**config.mk**
```make
export PLATFORM = ihp-sg13g2
export DESIGN_NAME = pixel_feeder
export DESIGN_NICKNAME = d
export VERILOG_FILES = /design/src/rtl/cpe_pkg.sv /design/src/rtl/pixel_feeder_tile_counter.sv /design/src/rtl/pixel_feeder.sv
export SDC_FILE = /design/constraint.sdc
export NUM_CORES = 1
export LEC_CHECK = 0
export BUFFER_PORTS_ARGS = -buffer_cell sg13g2_buf_2
export CAP_MARGIN = 10
export CORE_ASPECT_RATIO = 0.7
export CORE_MARGIN = 35
export CORE_UTILIZATION = 54
export DETAILED_ROUTE_END_ITERATION = 12
export PLACE_DENSITY_LB_ADDON = 0.08
export RECOVER_POWER = 100
export SKIP_LAST_GASP = 1
export SLEW_MARGIN = 20
export SYNTH_ARGS = -nofsm -noshare
export SYNTH_HDL_FRONTEND = slang
export SYNTH_HIERARCHICAL = 1
export SYNTH_SLANG_ARGS = --single-unit
```
**constraint.sdc**
```tcl
create_clock -name clock -period 2.1 [get_ports clock]
set_clock_uncertainty 0.1 [all_clocks]
set_input_delay 0.315 -clock clock [delete_from_list [all_inputs] [get_ports clock]]
set_output_delay 0.315 -clock clock [all_outputs]
set_load 0.05 [all_outputs]
```
**src/rtl/cpe_pkg.sv**
```systemverilog
// cpe_pkg: shared CPE types, kernel geometry and tile-dimension check
package cpe_pkg;

    localparam int KERNEL_SIZE = 3;

    localparam int TILE_W_BITS    = 6;
    localparam int TILE_H_BITS    = 8;
    localparam int TILE_ADDR_BITS = 10;

    typedef enum logic [1:0] {
        IDLE,
        RUN,
        DRAIN,
        DONE
    } feeder_state_t;

    typedef struct packed {
        logic [TILE_W_BITS-1:0]    w;
        logic [TILE_H_BITS-1:0]    h;
        logic [TILE_ADDR_BITS-1:0] base;
    } tile_desc_t;

    // A tile must hold at least one full kernel window and fit the chain taps.
    function automatic logic tile_dims_ok(input int w, input int h, input int w_max, input int h_max);
        return w >= KERNEL_SIZE && w <= w_max && h >= KERNEL_SIZE && h <= h_max;
    endfunction

endpackage

```
**src/rtl/pixel_feeder_tile_counter.sv**
```systemverilog
// tile_counter: raster row/col walk plus wrapping SRAM read address
module tile_counter
    import cpe_pkg::*;
#(
    parameter int SEL_WIDTH  = 5,
    parameter int H_WIDTH    = 8,
    parameter int ADDR_WIDTH = 10
) (
    input  logic                  clock,
    input  logic                  rst_n,
    input  logic                  load,
    input  logic                  en,
    input  logic [ADDR_WIDTH-1:0] base,
    input  logic [SEL_WIDTH-1:0]  col_last,
    output logic [H_WIDTH-1:0]    row,
    output logic [SEL_WIDTH-1:0]  col,
    output logic [ADDR_WIDTH-1:0] addr
);

    logic col_wrap;

    assign col_wrap = col == col_last;

    // Load the tile origin, then step one pixel per enabled cycle in raster order.
    always_ff @(posedge clock or negedge rst_n) begin
        if (!rst_n) begin
            row  <= '0;
            col  <= '0;
            addr <= '0;
        end else if (load) begin
            row  <= '0;
            col  <= '0;
            addr <= base;
        end else if (en) begin
            addr <= addr + 1'b1;
            col  <= col_wrap ? '0 : col + 1'b1;
            row  <= col_wrap ? row + 1'b1 : row;
        end
    end

endmodule

```
**src/rtl/pixel_feeder.sv**
```systemverilog
// pixel_feeder: streams one SRAM tile in raster order into the CPE pixel chain
module pixel_feeder
    import cpe_pkg::*;
#(
    parameter int WIDTH      = 16,
    parameter int SEL_WIDTH  = 5,
    parameter int H_WIDTH    = 8,
    parameter int ADDR_WIDTH = 10
) (
    input  logic                  clock,
    input  logic                  rst_n,
    input  logic                  start,
    input  logic [SEL_WIDTH:0]    tile_w,
    input  logic [H_WIDTH-1:0]    tile_h,
    input  logic [ADDR_WIDTH-1:0] base_addr,
    input  logic                  stall,
    output logic                  mem_rd_en,
    output logic [ADDR_WIDTH-1:0] mem_rd_addr,
    input  logic [WIDTH-1:0]      mem_rd_data,
    output logic [WIDTH-1:0]      pixel_out,
    output logic                  chain_run,
    output logic [SEL_WIDTH-1:0]  sel,
    output logic                  window_valid,
    output logic [H_WIDTH-1:0]    win_row,
    output logic [SEL_WIDTH-1:0]  win_col,
    output logic                  busy,
    output logic                  done,
    output logic                  err
);

    localparam logic [H_WIDTH-1:0]   EDGE_ROW = H_WIDTH'(KERNEL_SIZE - 1);
    localparam logic [SEL_WIDTH-1:0] EDGE_COL = SEL_WIDTH'(KERNEL_SIZE - 1);

    feeder_state_t        state, state_nx;
    logic [SEL_WIDTH:0]   w_m1;
    logic [H_WIDTH-1:0]   h_last;
    logic [H_WIDTH-1:0]   row, tag_row;
    logic [SEL_WIDTH-1:0] col, tag_col;
    logic                 dims_ok, accept, last_rd, win_hit;

    assign w_m1      = tile_w - 1'b1;
    assign dims_ok   = tile_dims_ok(int'(tile_w), int'(tile_h), 2**SEL_WIDTH, 2**H_WIDTH - 1);
    assign accept    = state == IDLE && start && dims_ok;
    assign last_rd   = row == h_last && col == sel;
    assign win_hit   = chain_run && tag_row >= EDGE_ROW && tag_col >= EDGE_COL;
    assign pixel_out = mem_rd_data;

    tile_counter #(
        .SEL_WIDTH (SEL_WIDTH),
        .H_WIDTH   (H_WIDTH),
        .ADDR_WIDTH(ADDR_WIDTH)
    ) u_cnt (
        .clock   (clock),
        .rst_n   (rst_n),
        .load    (accept),
        .en      (mem_rd_en),
        .base    (base_addr),
        .col_last(sel),
        .row     (row),
        .col     (col),
        .addr    (mem_rd_addr)
    );

    // Sequence state register.
    always_ff @(posedge clock or negedge rst_n) begin
        if (!rst_n) state <= IDLE;
        else        state <= state_nx;
    end

    // Next state and control strobes; stall gates the read in the same cycle.
    always_comb begin
        state_nx  = state;
        mem_rd_en = 1'b0;
        busy      = state != IDLE;
        done      = state == DONE;
        case (state)
            IDLE:  state_nx = accept ? RUN : IDLE;
            RUN: begin
                mem_rd_en = !stall;
                state_nx  = (!stall && last_rd) ? DRAIN : RUN;
            end
            DRAIN: state_nx = DONE;
            DONE:  state_nx = IDLE;
            default: state_nx = IDLE;
        endcase
    end

    // Tile descriptor captured on an accepted start; sel stays put for the tile.
    always_ff @(posedge clock or negedge rst_n) begin
        if (!rst_n) begin
            sel    <= '0;
            h_last <= '0;
        end else if (accept) begin
            sel    <= w_m1[SEL_WIDTH-1:0];
            h_last <= tile_h - 1'b1;
        end
    end

    // Rejected starts pulse err for one cycle.
    always_ff @(posedge clock or negedge rst_n) begin
        if (!rst_n) err <= 1'b0;
        else        err <= state == IDLE && start && !dims_ok;
    end

    // Read-to-push pipeline: the tag travels with the data, and a push that
    // completes a window raises window_valid one cycle later.
    always_ff @(posedge clock or negedge rst_n) begin
        if (!rst_n) begin
            chain_run    <= 1'b0;
            tag_row      <= '0;
            tag_col      <= '0;
            window_valid <= 1'b0;
            win_row      <= '0;
            win_col      <= '0;
        end else begin
            chain_run    <= mem_rd_en;
            window_valid <= win_hit;
            if (mem_rd_en) begin
                tag_row <= row;
                tag_col <= col;
            end
            if (win_hit) begin
                win_row <= tag_row;
                win_col <= tag_col;
            end
        end
    end

endmodule

```
==> results of run 1 <==
## worst max-delay path: cells and delay by family (launching register included)
| family | cells | cell delay (ns) |
|---|---|---|
| buffers and inverters | 2 | 0.46 |
| flip-flops | 1 | 0.20 |
| AND/OR/NAND/NOR | 2 | 0.44 |
## state kept, by name, summed over array words and instances, names as in the netlist
register / cells
err: 1
u_cnt/addr: 10
chain_run: 1
sel: 5
win_col: 5
state: 2
tag_col: 5
h_last: 8
u_cnt/row: 8
u_cnt/col: 5
window_valid: 1
tag_row: 8
win_row: 8
## cell type report
type                       count  area [um2]  area share
timing repair buffer          92         715       0.101
multi-input combinational    228        2560       0.362
sequential                    67        3280       0.463
clock inverter                13        70.8     0.00999
clock buffer                  17         392      0.0553
inverter                      11        59.9     0.00845
## placed cells by master (no fill, tap or decap), drive strengths merged
master	Yosys	layout
and4	1	1
or4	1	1
or2	2	2
dfrbpq	67	67
nor4	12	12
nand3	8	8
a21oi	6	6
nor2b	11	11
and2	3	3
inv	11	24
xor2	22	22
a22oi	2	2
o21ai	31	31
nor2	14	14
xnor2	15	15
nand2b	6	6
mux2	36	36
buf	29	109
nand2	36	36
nand4	10	10
nor3	12	12
## power breakdown
part           switching (mW)  total, mW  internal [mW]
registers               0.260       2.55           2.29
clock network           0.369      0.961          0.591
logic                   0.828       1.31          0.482
## cell families after synthesis
kind of cell / share of synthesized area
compound gates: 0.0576
flops: 0.529
simple gates: 0.169
mux: 0.106
buf+inv: 0.0520
xor+xnor: 0.0865
## per-stage QoR
stage | util | instances | hold slack [ns] | total power [mW]
after floorplan | - | 335 | 0.170 | 3.54
after global placement | 0.633 | 398 | 0.185 | 3.91
after global routing | 0.667 | 428 | 0.0313 | 5.04
after detailed placement | 0.633 | 398 | 0.187 | 3.95
after CTS | 0.677 | 428 | 0.0373 | 4.92
final | 0.667 | 428 | 0.0495 | 4.82
## path summary, 6_finish.rpt
check | from | endpoint
hold / removal | base_addr[6] | u_cnt/addr[6]
setup / recovery | state[1] | mem_rd_en
setup reg to reg | state[1] | u_cnt/row[6]
min in group asynchronous | rst_n | win_col[2]
hold reg to reg | h_last[1] | h_last[1]
max in group asynchronous | rst_n | h_last[6]
## routing by layer
metal | global-route usage | vias up | wire [um]
Metal1 | - | 1363 | -
Metal5 | 0 | - | 0
Metal2 | 0.121 | 1157 | 6420
Metal3 | 0.0862 | 40 | 5330
Metal4 | 0.000676 | 0 | 127
==> reports/results.txt, run 1 <==
Syn Std Cell Area = 6210 um2
Worst Setup End Kind = output pin
TritonCTS buffer count = 17
Clock Sinks = 67
R2r setup slk = 0.41 ns
First-pass GRT wire length = 18.4 mm
Synth Area per Inst = 18.5 um2
Synth Register Bits = 67
Via-per-instance ratio = 5.98
Commonest cells post-synth = dfrbpq_1, nand2_1, mux2_1, o21ai_1
DR iter-0 viols = 151
H-tree levels = 4
Cells on Worst Hold Path = 3
Worst path max stage delay = 0.32 ns
Largest net degree at the start of global routing = 17
Crit path cell chain = nand2b_1 -> nor2_1 -> buf_1 -> buf_1
Top cells by area, synth = dfrbpq_1, mux2_1, xor2_1
Slew @ Worst Pin = 0.373 ns
CTS tree = built
Synthesized Nets = 379
Final worst-path cycle share = 0.875
Ys Warns = 4
Nature of the critical path startpoint = flip-flop
Vias in the first global route = 2699
Setup WS pre-CTS = 0.312 ns
Worst setup path category = reg2out
Antenna cells = 0
Hold buffer count at cts = 0
Post-layout net count = 461
GRT Overall Usage = 0.0511
Effective utilization at floorplan = 0.585
Arr. time, crit path = 1.42 ns
Critical Path Fanout Max = 6
Top Ports = 94
Fin crit period = 1.84 ns
Reg clk slew, reported paths = 0.03 ns
Cells after Synth = 335
DRT antenna net count = 0
TNS Setup = 0 ns
Die width = 198 um
Port bufs = 61
Drt drc = 0
Fillers = 523
FMAX = 544 MHz
DP Area = 6720 um2
Max-cap violations = 0
Final Worst Setup Slack = 0.263 ns
Detailed Route WL = 11.9 mm
Max-fanout violation count = 1
Area delta synth->final = 14.1%
Post CTS Setup Buffer Count = 0
Hold Crit Class = in2reg
Critical Path RT = 1.68 ns
Final Hold Violating Endpoints = 0
Maximum VDD drop = 8.90 mV
N_taps = 0
Site Rows = 22
Clock tree buffer depth = 2
Initial antenna violation count = 0
Root buffer cell = buf_4
Core box area = 10600 um2
Share of cells above drive strength 1 = 0.105
Unrepaired setup endpoints after global routing = false
Die area = 31600 um2
Pwr Density = 680 nW/um2
Cts repair resizes = 0
Failing checks = fanout limit
Most used cell, CP = buf_1
Die H = 160 um
Final instance area = 7080 um2
Routability cong. = 0.499
GRT overflow = 0
Synth area leader = dfrbpq_1
DR WL/cell = 27.7 um
Slowest CP cell = nor2_1
Via count = 2560
R2R cell count = 6
Worst slew margin = 0.851
Top_reg_cell synth = dfrbpq_1
Hpwl dp = 9.52 mm
Status = complete, but fails checks
Synth unique cells = 27
First-pass DRT Iterations = 4
Final slew viol count = 0
Most common cell in the netlist = dfrbpq_1
Seq/Total Area, Yosys = 0.529
Setup violators final = 0
Leak = 261 nW
Clock Latency Late Sink = 0.33 ns
Share of the synthesized area in the top cell type = 0.529
(Power assumes the default switching activity.)
==> run 2: changes to the inputs <==
- CORE_MARGIN: 35 -> 22
- CORE_UTILIZATION: 54 -> 55
- CTS_BUF_LIST: default -> sg13g2_buf_2 sg13g2_buf_4 sg13g2_buf_8
- HOLD_SLACK_MARGIN: default -> 0.15
==> reports/results.txt, run 2 (synthesis gave the netlist of run 1 again) <==
RR Endpoint = u_cnt/col[2]
Share of cells above drive strength 1 = 0.120 (+0.0149)
Cells on Worst Hold Path = 4 (+1)
Final worst-path cycle share = 0.952 (+0.0773)
Most frequent cells in the layout = dfrbpq_1, buf_1, nand2_1, mux2_1, o21ai_1
Die width = 171 um (-14%)
Largest net degree at the start of global routing = 17 (unchanged)
Port bufs = 61 (unchanged)
Slowest CP cell = dlygate4sd3_1
Area delta synth->final = 20.9%
Hold Crit Class = in2reg
Reg clk slew, reported paths = 0.03 ns (about the same)
Site Rows = 23 (+4.5%)
Core box area = 11000 um2 (+3.8%)
FMAX = 500 MHz (-8.1%)
Hold Crit Start = tile_w[2]
Critical Path Fanout Max = 8 (+2)
Final slew viol count = 0 (unchanged)
Hpwl dp = 8.35 mm (-12%)
Worst setup path category = in2out
Critical Path RT = 1.68 ns (about the same)
Pwr Total = 4.83 mW (+0.22%)
Detailed Route WL = 11.0 mm (-7.1%)
Clock Latency Late Sink = 0.33 ns (about the same)
Setup violators final = 0 (unchanged)
Worst slew margin = 0.859 (+0.00815)
N_taps = 0 (unchanged)
Multi-input logic area = 2600 um2 (+1.6%)
TritonCTS buffer count = 17 (unchanged)
Failing checks = fanout limit
R2r setup slk = 0.52 ns (+0.11 ns)
R2R cell count = 8 (+2)
DRT antenna net count = 0 (unchanged)
DR WL/cell = 24.5 um (-12%)
Drt drc = 0 (unchanged)
Die H = 133 um (-17%)
Slew @ Worst Pin = 0.353 ns (-0.0204 ns)
Register name with the most flops = u_cnt/addr
Largest register FFs = 10 (unchanged)
Fin crit period = 2.00 ns (+0.162 ns)
Worst path max stage delay = 0.36 ns (+0.04 ns)
Initial antenna violation count = 0 (unchanged)
Via count = 2631 (+2.8%)
Max-cap violations = 0 (unchanged)
Root buffer cell = buf_4
Worst Setup End Kind = output pin
Arr. time, crit path = 1.58 ns (+0.16 ns)
Sequential Area = 3280 um2 (unchanged)
Antenna cells = 0 (unchanged)
Vias in the first global route = 2837 (+5.1%)
Die area = 22700 um2 (-28%)
Max-fanout violation count = 1 (unchanged)
CTS tree = built
Pwr Density = 644 nW/um2 (-5.4%)
Unrepaired setup endpoints after global routing = false
Commonest non-fill, non-tap cell in the layout = dfrbpq_1
Via-per-instance ratio = 5.85 (-2.3%)
Effective utilization at floorplan = 0.564 (-0.0212)
Final Hold Violating Endpoints = 0 (unchanged)
Cts repair resizes = 0 (unchanged)
Top Ports = 94 (unchanged)
Clock Sinks = 67 (unchanged)
Routability cong. = 0.510 (+2.1%)
Hold endpoint = sel[3]
First-pass DRT Iterations = 4 (unchanged)
Crit path cell chain = dlygate4sd3_1 -> buf_2 -> nor2_1 -> buf_1 -> buf_1 -> buf_2
TNS Setup = 0 ns (unchanged)
Worst r2r src = state[1]
GRT overflow = 0 (unchanged)
First-pass GRT wire length = 17.6 mm (-3.9%)
Post-layout net count = 483 (+4.8%)
Maximum VDD drop = 7.06 mV (-21%)
H-tree levels = 4 (unchanged)
Clock tree buffer depth = 2 (unchanged)
Nature of the critical path startpoint = primary input
Status = complete, but fails checks
Fillers = 516 (-1.3%)
DR iter-0 viols = 128 (-15%)
GRT Overall Usage = 0.0686 (+0.0175)
Leak = 271 nW (+3.8%)
run 2: cell count changes in the layout (fill, tap and decap cells not counted), sizes merged:
cell         before  now
dlygate4sd3       0   22
run 2: critical path: cells and delay by family:
family	cells	cell delay (ns)
buffers and inverters	5	1.07
AND/OR/NAND/NOR	1	0.20
run 2: worst max-delay path by stage:
stage              start            end  depth (start not counted)
2_1_floorplan      stall   u_cnt/row[6]                          6
3_3_place_gp   tile_w[0]  u_cnt/addr[0]                          9
3_5_place_dp   tile_w[0]  u_cnt/addr[0]                          9
4_1_cts            stall      mem_rd_en                          6
5_1_grt            stall      mem_rd_en                          6
6_report           stall      mem_rd_en                          6
run 2: area by class of cell:
type | count | area share
Clock inverter | 13 | 0.00943
Multi-Input combinational cell | 228 | 0.347
Sequential cell | 67 | 0.437
Timing Repair Buffer | 114 | 0.146
Clock buffer | 17 | 0.0522
Inverter | 11 | 0.00798
run 2: report_power, final:
group | switching [mW] | internal, mW | total, mW
logic | 0.826 | 0.507 | 1.33
clock network | 0.360 | 0.592 | 0.952
registers | 0.255 | 2.29 | 2.54
total | 1.44 | 3.39 | 4.83
run 2: per-layer routing:
layer,track usage,up-vias,wire [um]
Metal3,0.115,50,4850
Metal4,0.00140,0,141
Metal2,0.164,1175,6040
Metal1,-,1406,-
Metal5,0,-,0
run 2: metrics by stage:
stage / hold slack (ns) / instance area [um2] / worst slack (ns) / utilization / instances
CTS: 0.152 / 7600 / 0.0743 / 0.690 / 450
floorplan: 0.170 / 6210 / 0.438 / - / 335
global route: 0.156 / 7510 / 0.00727 / 0.681 / 450
finish: 0.160 / 7510 / 0.100 / 0.681 / 450
detailed placement: 0.187 / 6770 / 0.277 / 0.615 / 398
global placement: 0.186 / 6770 / 0.332 / 0.615 / 398
run 2: repair_timing:
item	CTS	global route
hold buffers	22	0
setup buffers	0	0
endpoints found under the hold margin	23	0
==> run 3: changes to the inputs <==
- ABC_AREA: default -> 1
==> reports/results.txt, run 3 <==
Die area = 22800 um2 (+0.26%)
TNS Setup = 0 ns (unchanged)
Initial antenna violation count = 0 (unchanged)
Leak = 263 nW (-2.8%)
Commonest non-fill, non-tap cell in the layout = nand2_1
Critical Path RT = 2.22 ns (+0.54 ns)
Synth Area per Inst = 15.2 um2 (-18%)
Post-Place Cells = 472 (+19%)
Critical Path Fanout Max = 8 (unchanged)
FMAX = 534 MHz (+6.8%)
Antenna cells = 0 (unchanged)
Seq/Total Area, Yosys = 0.527 (-0.00198)
Sequential Area = 3280 um2 (unchanged)
Core box area = 11000 um2 (unchanged)
Via count = 2891 (+9.9%)
Synth area leader = dfrbpq_1
Multi-input logic area = 2470 um2 (-5.2%)
Fillers = 546 (+5.8%)
Clock tree buffer depth = 2 (unchanged)
Hpwl dp = 8.83 mm (+5.8%)
Failing checks = fanout limit
Fin crit period = 1.87 ns (-0.128 ns)
First-pass GRT wire length = 18.3 mm (+4.0%)
Largest register FFs = 10 (unchanged)
Unrepaired setup endpoints after global routing = false
Port bufs = 61 (unchanged)
Reg clk slew, reported paths = 0.03 ns (about the same)
Share of cells above drive strength 1 = 0.0970 (-0.0230)
Ys Warns = 4 (unchanged)
DRT antenna net count = 0 (unchanged)
Largest net degree at the start of global routing = 17 (unchanged)
Synthesized Nets = 454 (+20%)
Worst path bufs/invs = 5 (unchanged)
Detailed Route WL = 11.7 mm (+5.8%)
N_taps = 0 (unchanged)
Nature of the critical path startpoint = primary input
Crit path cell chain = dlygate4sd3_1 -> buf_1 -> nor2_2 -> nand3_1 -> nand2_1 -> nand3_1 -> inv_1 -> inv_1 -> nand2_2 -> buf_1 -> nand2_1 -> nand2_1 -> nor2_1
Post CTS Setup Buffer Count = 0 (unchanged)
Synth unique cells = 24 (-11%)
Final cell count without fillers = 526 (+17%)
Arr. time, crit path = 1.99 ns (+0.41 ns)
Top Ports = 94 (unchanged)
Vias in the first global route = 3056 (+7.7%)
Die width = 171 um (+0.14%)
Worst path max stage delay = 0.36 ns (about the same)
Slowest CP cell = dlygate4sd3_1
Register name with the most flops = u_cnt/addr
H-tree levels = 4 (unchanged)
Commonest cells post-synth = nand2_1, dfrbpq_1, o21ai_1, inv_1, nor2_1
Status = complete, but fails checks
CTS tree = built
Worst Setup End Kind = flip-flop
Cells after Synth = 410 (+22%)
Area delta synth->final = 20.8% (about the same)
Most frequent cells in the layout = nand2_1, dfrbpq_1, buf_1, inv_1, o21ai_1
Root buffer cell = buf_4
Top_reg_cell synth = dfrbpq_1
GRT Overall Usage = 0.0718 (+0.00328)
Max-fanout violation count = 1 (unchanged)
GRT overflow = 0 (unchanged)
Site Rows = 23 (unchanged)
Pwr Density = 700 nW/um2 (+8.7%)
Worst path top cell family by delay = buffers and inverters
Final slew viol count = 0 (unchanged)
Hold Crit Class = in2reg
Most used cell, CP = nand2_1
Effective utilization at floorplan = 0.566 (+0.00214)
DR WL/cell = 22.2 um (-9.5%)
Share of the synthesized area in the top cell type = 0.527 (-0.00198)
Die H = 133 um (+0.12%)
Clock Latency Late Sink = 0.33 ns (about the same)
First-pass DRT Iterations = 4 (unchanged)
Slew @ Worst Pin = 0.322 ns (-0.0304 ns)
Worst setup path category = in2reg
Max-cap violations = 0 (unchanged)
TritonCTS buffer count = 17 (unchanged)
Setup violators final = 0 (unchanged)
Clock Sinks = 67 (unchanged)
Syn Std Cell Area = 6230 um2 (+0.38%)
Routability cong. = 0.522 (+2.4%)
Worst slew margin = 0.871 (+0.0121)
Synth Register Bits = 67 (unchanged)
Most common cell in the netlist = nand2_1
Via-per-instance ratio = 5.50 (-6.0%)
Top cells by area, synth = dfrbpq_1, nand2_1, o21ai_1
Maximum VDD drop = 10.3 mV (+45%)
DR iter-0 viols = 106 (-17%)
Final Hold Violating Endpoints = 0 (unchanged)
Post-layout net count = 559 (+16%)
Drt drc = 0 (unchanged)
Final worst-path cycle share = 0.891 (-0.0609)
-- run 3: changes by cell type after synthesis, sizes merged, moves of 4 or more --
cell   previous run  this run
a21oi             6        16
a22oi             2         9
inv              11        44
mux2             36         0
nand2            36        80
nand3             8        12
nand4            10         0
nor2             14        45
nor4             12         2
o21ai            31        50
xor2             22        13
-- run 3: timing repair --
item,4_1_cts,5_1_grt
gates resized for setup,0,0
endpoints found under the hold margin,22,1
hold buffers,23,1
-- run 3: worst reg2reg max path, delay by kind of cell (launching register included) --
kind | cells | stage delay (ns)
buffers and inverters | 3 | 0.42
DFF | 1 | 0.20
and+or+nand+nor | 7 | 0.89
-- run 3: worst paths after layout --
check | startpoint | endpoint | slack [ns] | cells past startpoint
min in group asynchronous | rst_n | tag_col[3] | 0.51 | 2
setup reg to reg | state[0] | u_cnt/row[2] | 0.39 | 10
max in group asynchronous | rst_n | state[0] | 0.84 | 4
setup / recovery | tile_w[0] | u_cnt/row[2] | 0.23 | 13
hold / removal | tile_w[1] | sel[1] | 0.17 | 4
hold reg to reg | win_col[2] | win_col[2] | 0.19 | 2
-- run 3: cells by family (layout without fill, tap and decap cells) --
kind of cell | Yosys count | count (layout) | share of synthesized area
flops | 67 | 67 | 0.527
buf+inv | 70 | 186 | 0.0760
simple gates | 171 | 171 | 0.223
xor+xnor | 26 | 26 | 0.0606
compound gates | 76 | 76 | 0.114
-- run 3: area by class of cell --
class	instances	area share
Sequential cell	67	0.436
Multi-Input combinational cell	273	0.328
Timing Repair Buffer	112	0.143
Clock buffer	17	0.0521
Inverter	44	0.0318
Clock inverter	13	0.00940
-- run 3: power by group --
group,internal (mW),total (mW),switching [mW]
Clock,0.592,0.964,0.372
Combinational,0.516,1.56,1.04
Sequential,2.46,2.74,0.283
-- run 3: metrics by stage --
step | util | setup slack (ns) | hold slack, ns | total power [mW] | area (um2)
global route | 0.683 | 0.0494 | 0.163 | 5.53 | 7530
finish | 0.683 | 0.228 | 0.165 | 5.27 | 7530
global placement | 0.612 | 0.366 | 0.179 | 4.33 | 6750
CTS | 0.689 | 0.280 | 0.151 | 5.36 | 7590
floorplan | - | 0.498 | 0.168 | 3.89 | 6230
detailed placement | 0.612 | 0.301 | 0.183 | 4.36 | 6750
-- run 3: per-layer routing --
layer,vias to the layer above,global-route usage,wire length (um)
Metal1,1575,-,-
Metal5,-,0,0
Metal2,1291,0.172,6200
Metal4,0,0.000400,100
Metal3,25,0.121,5370
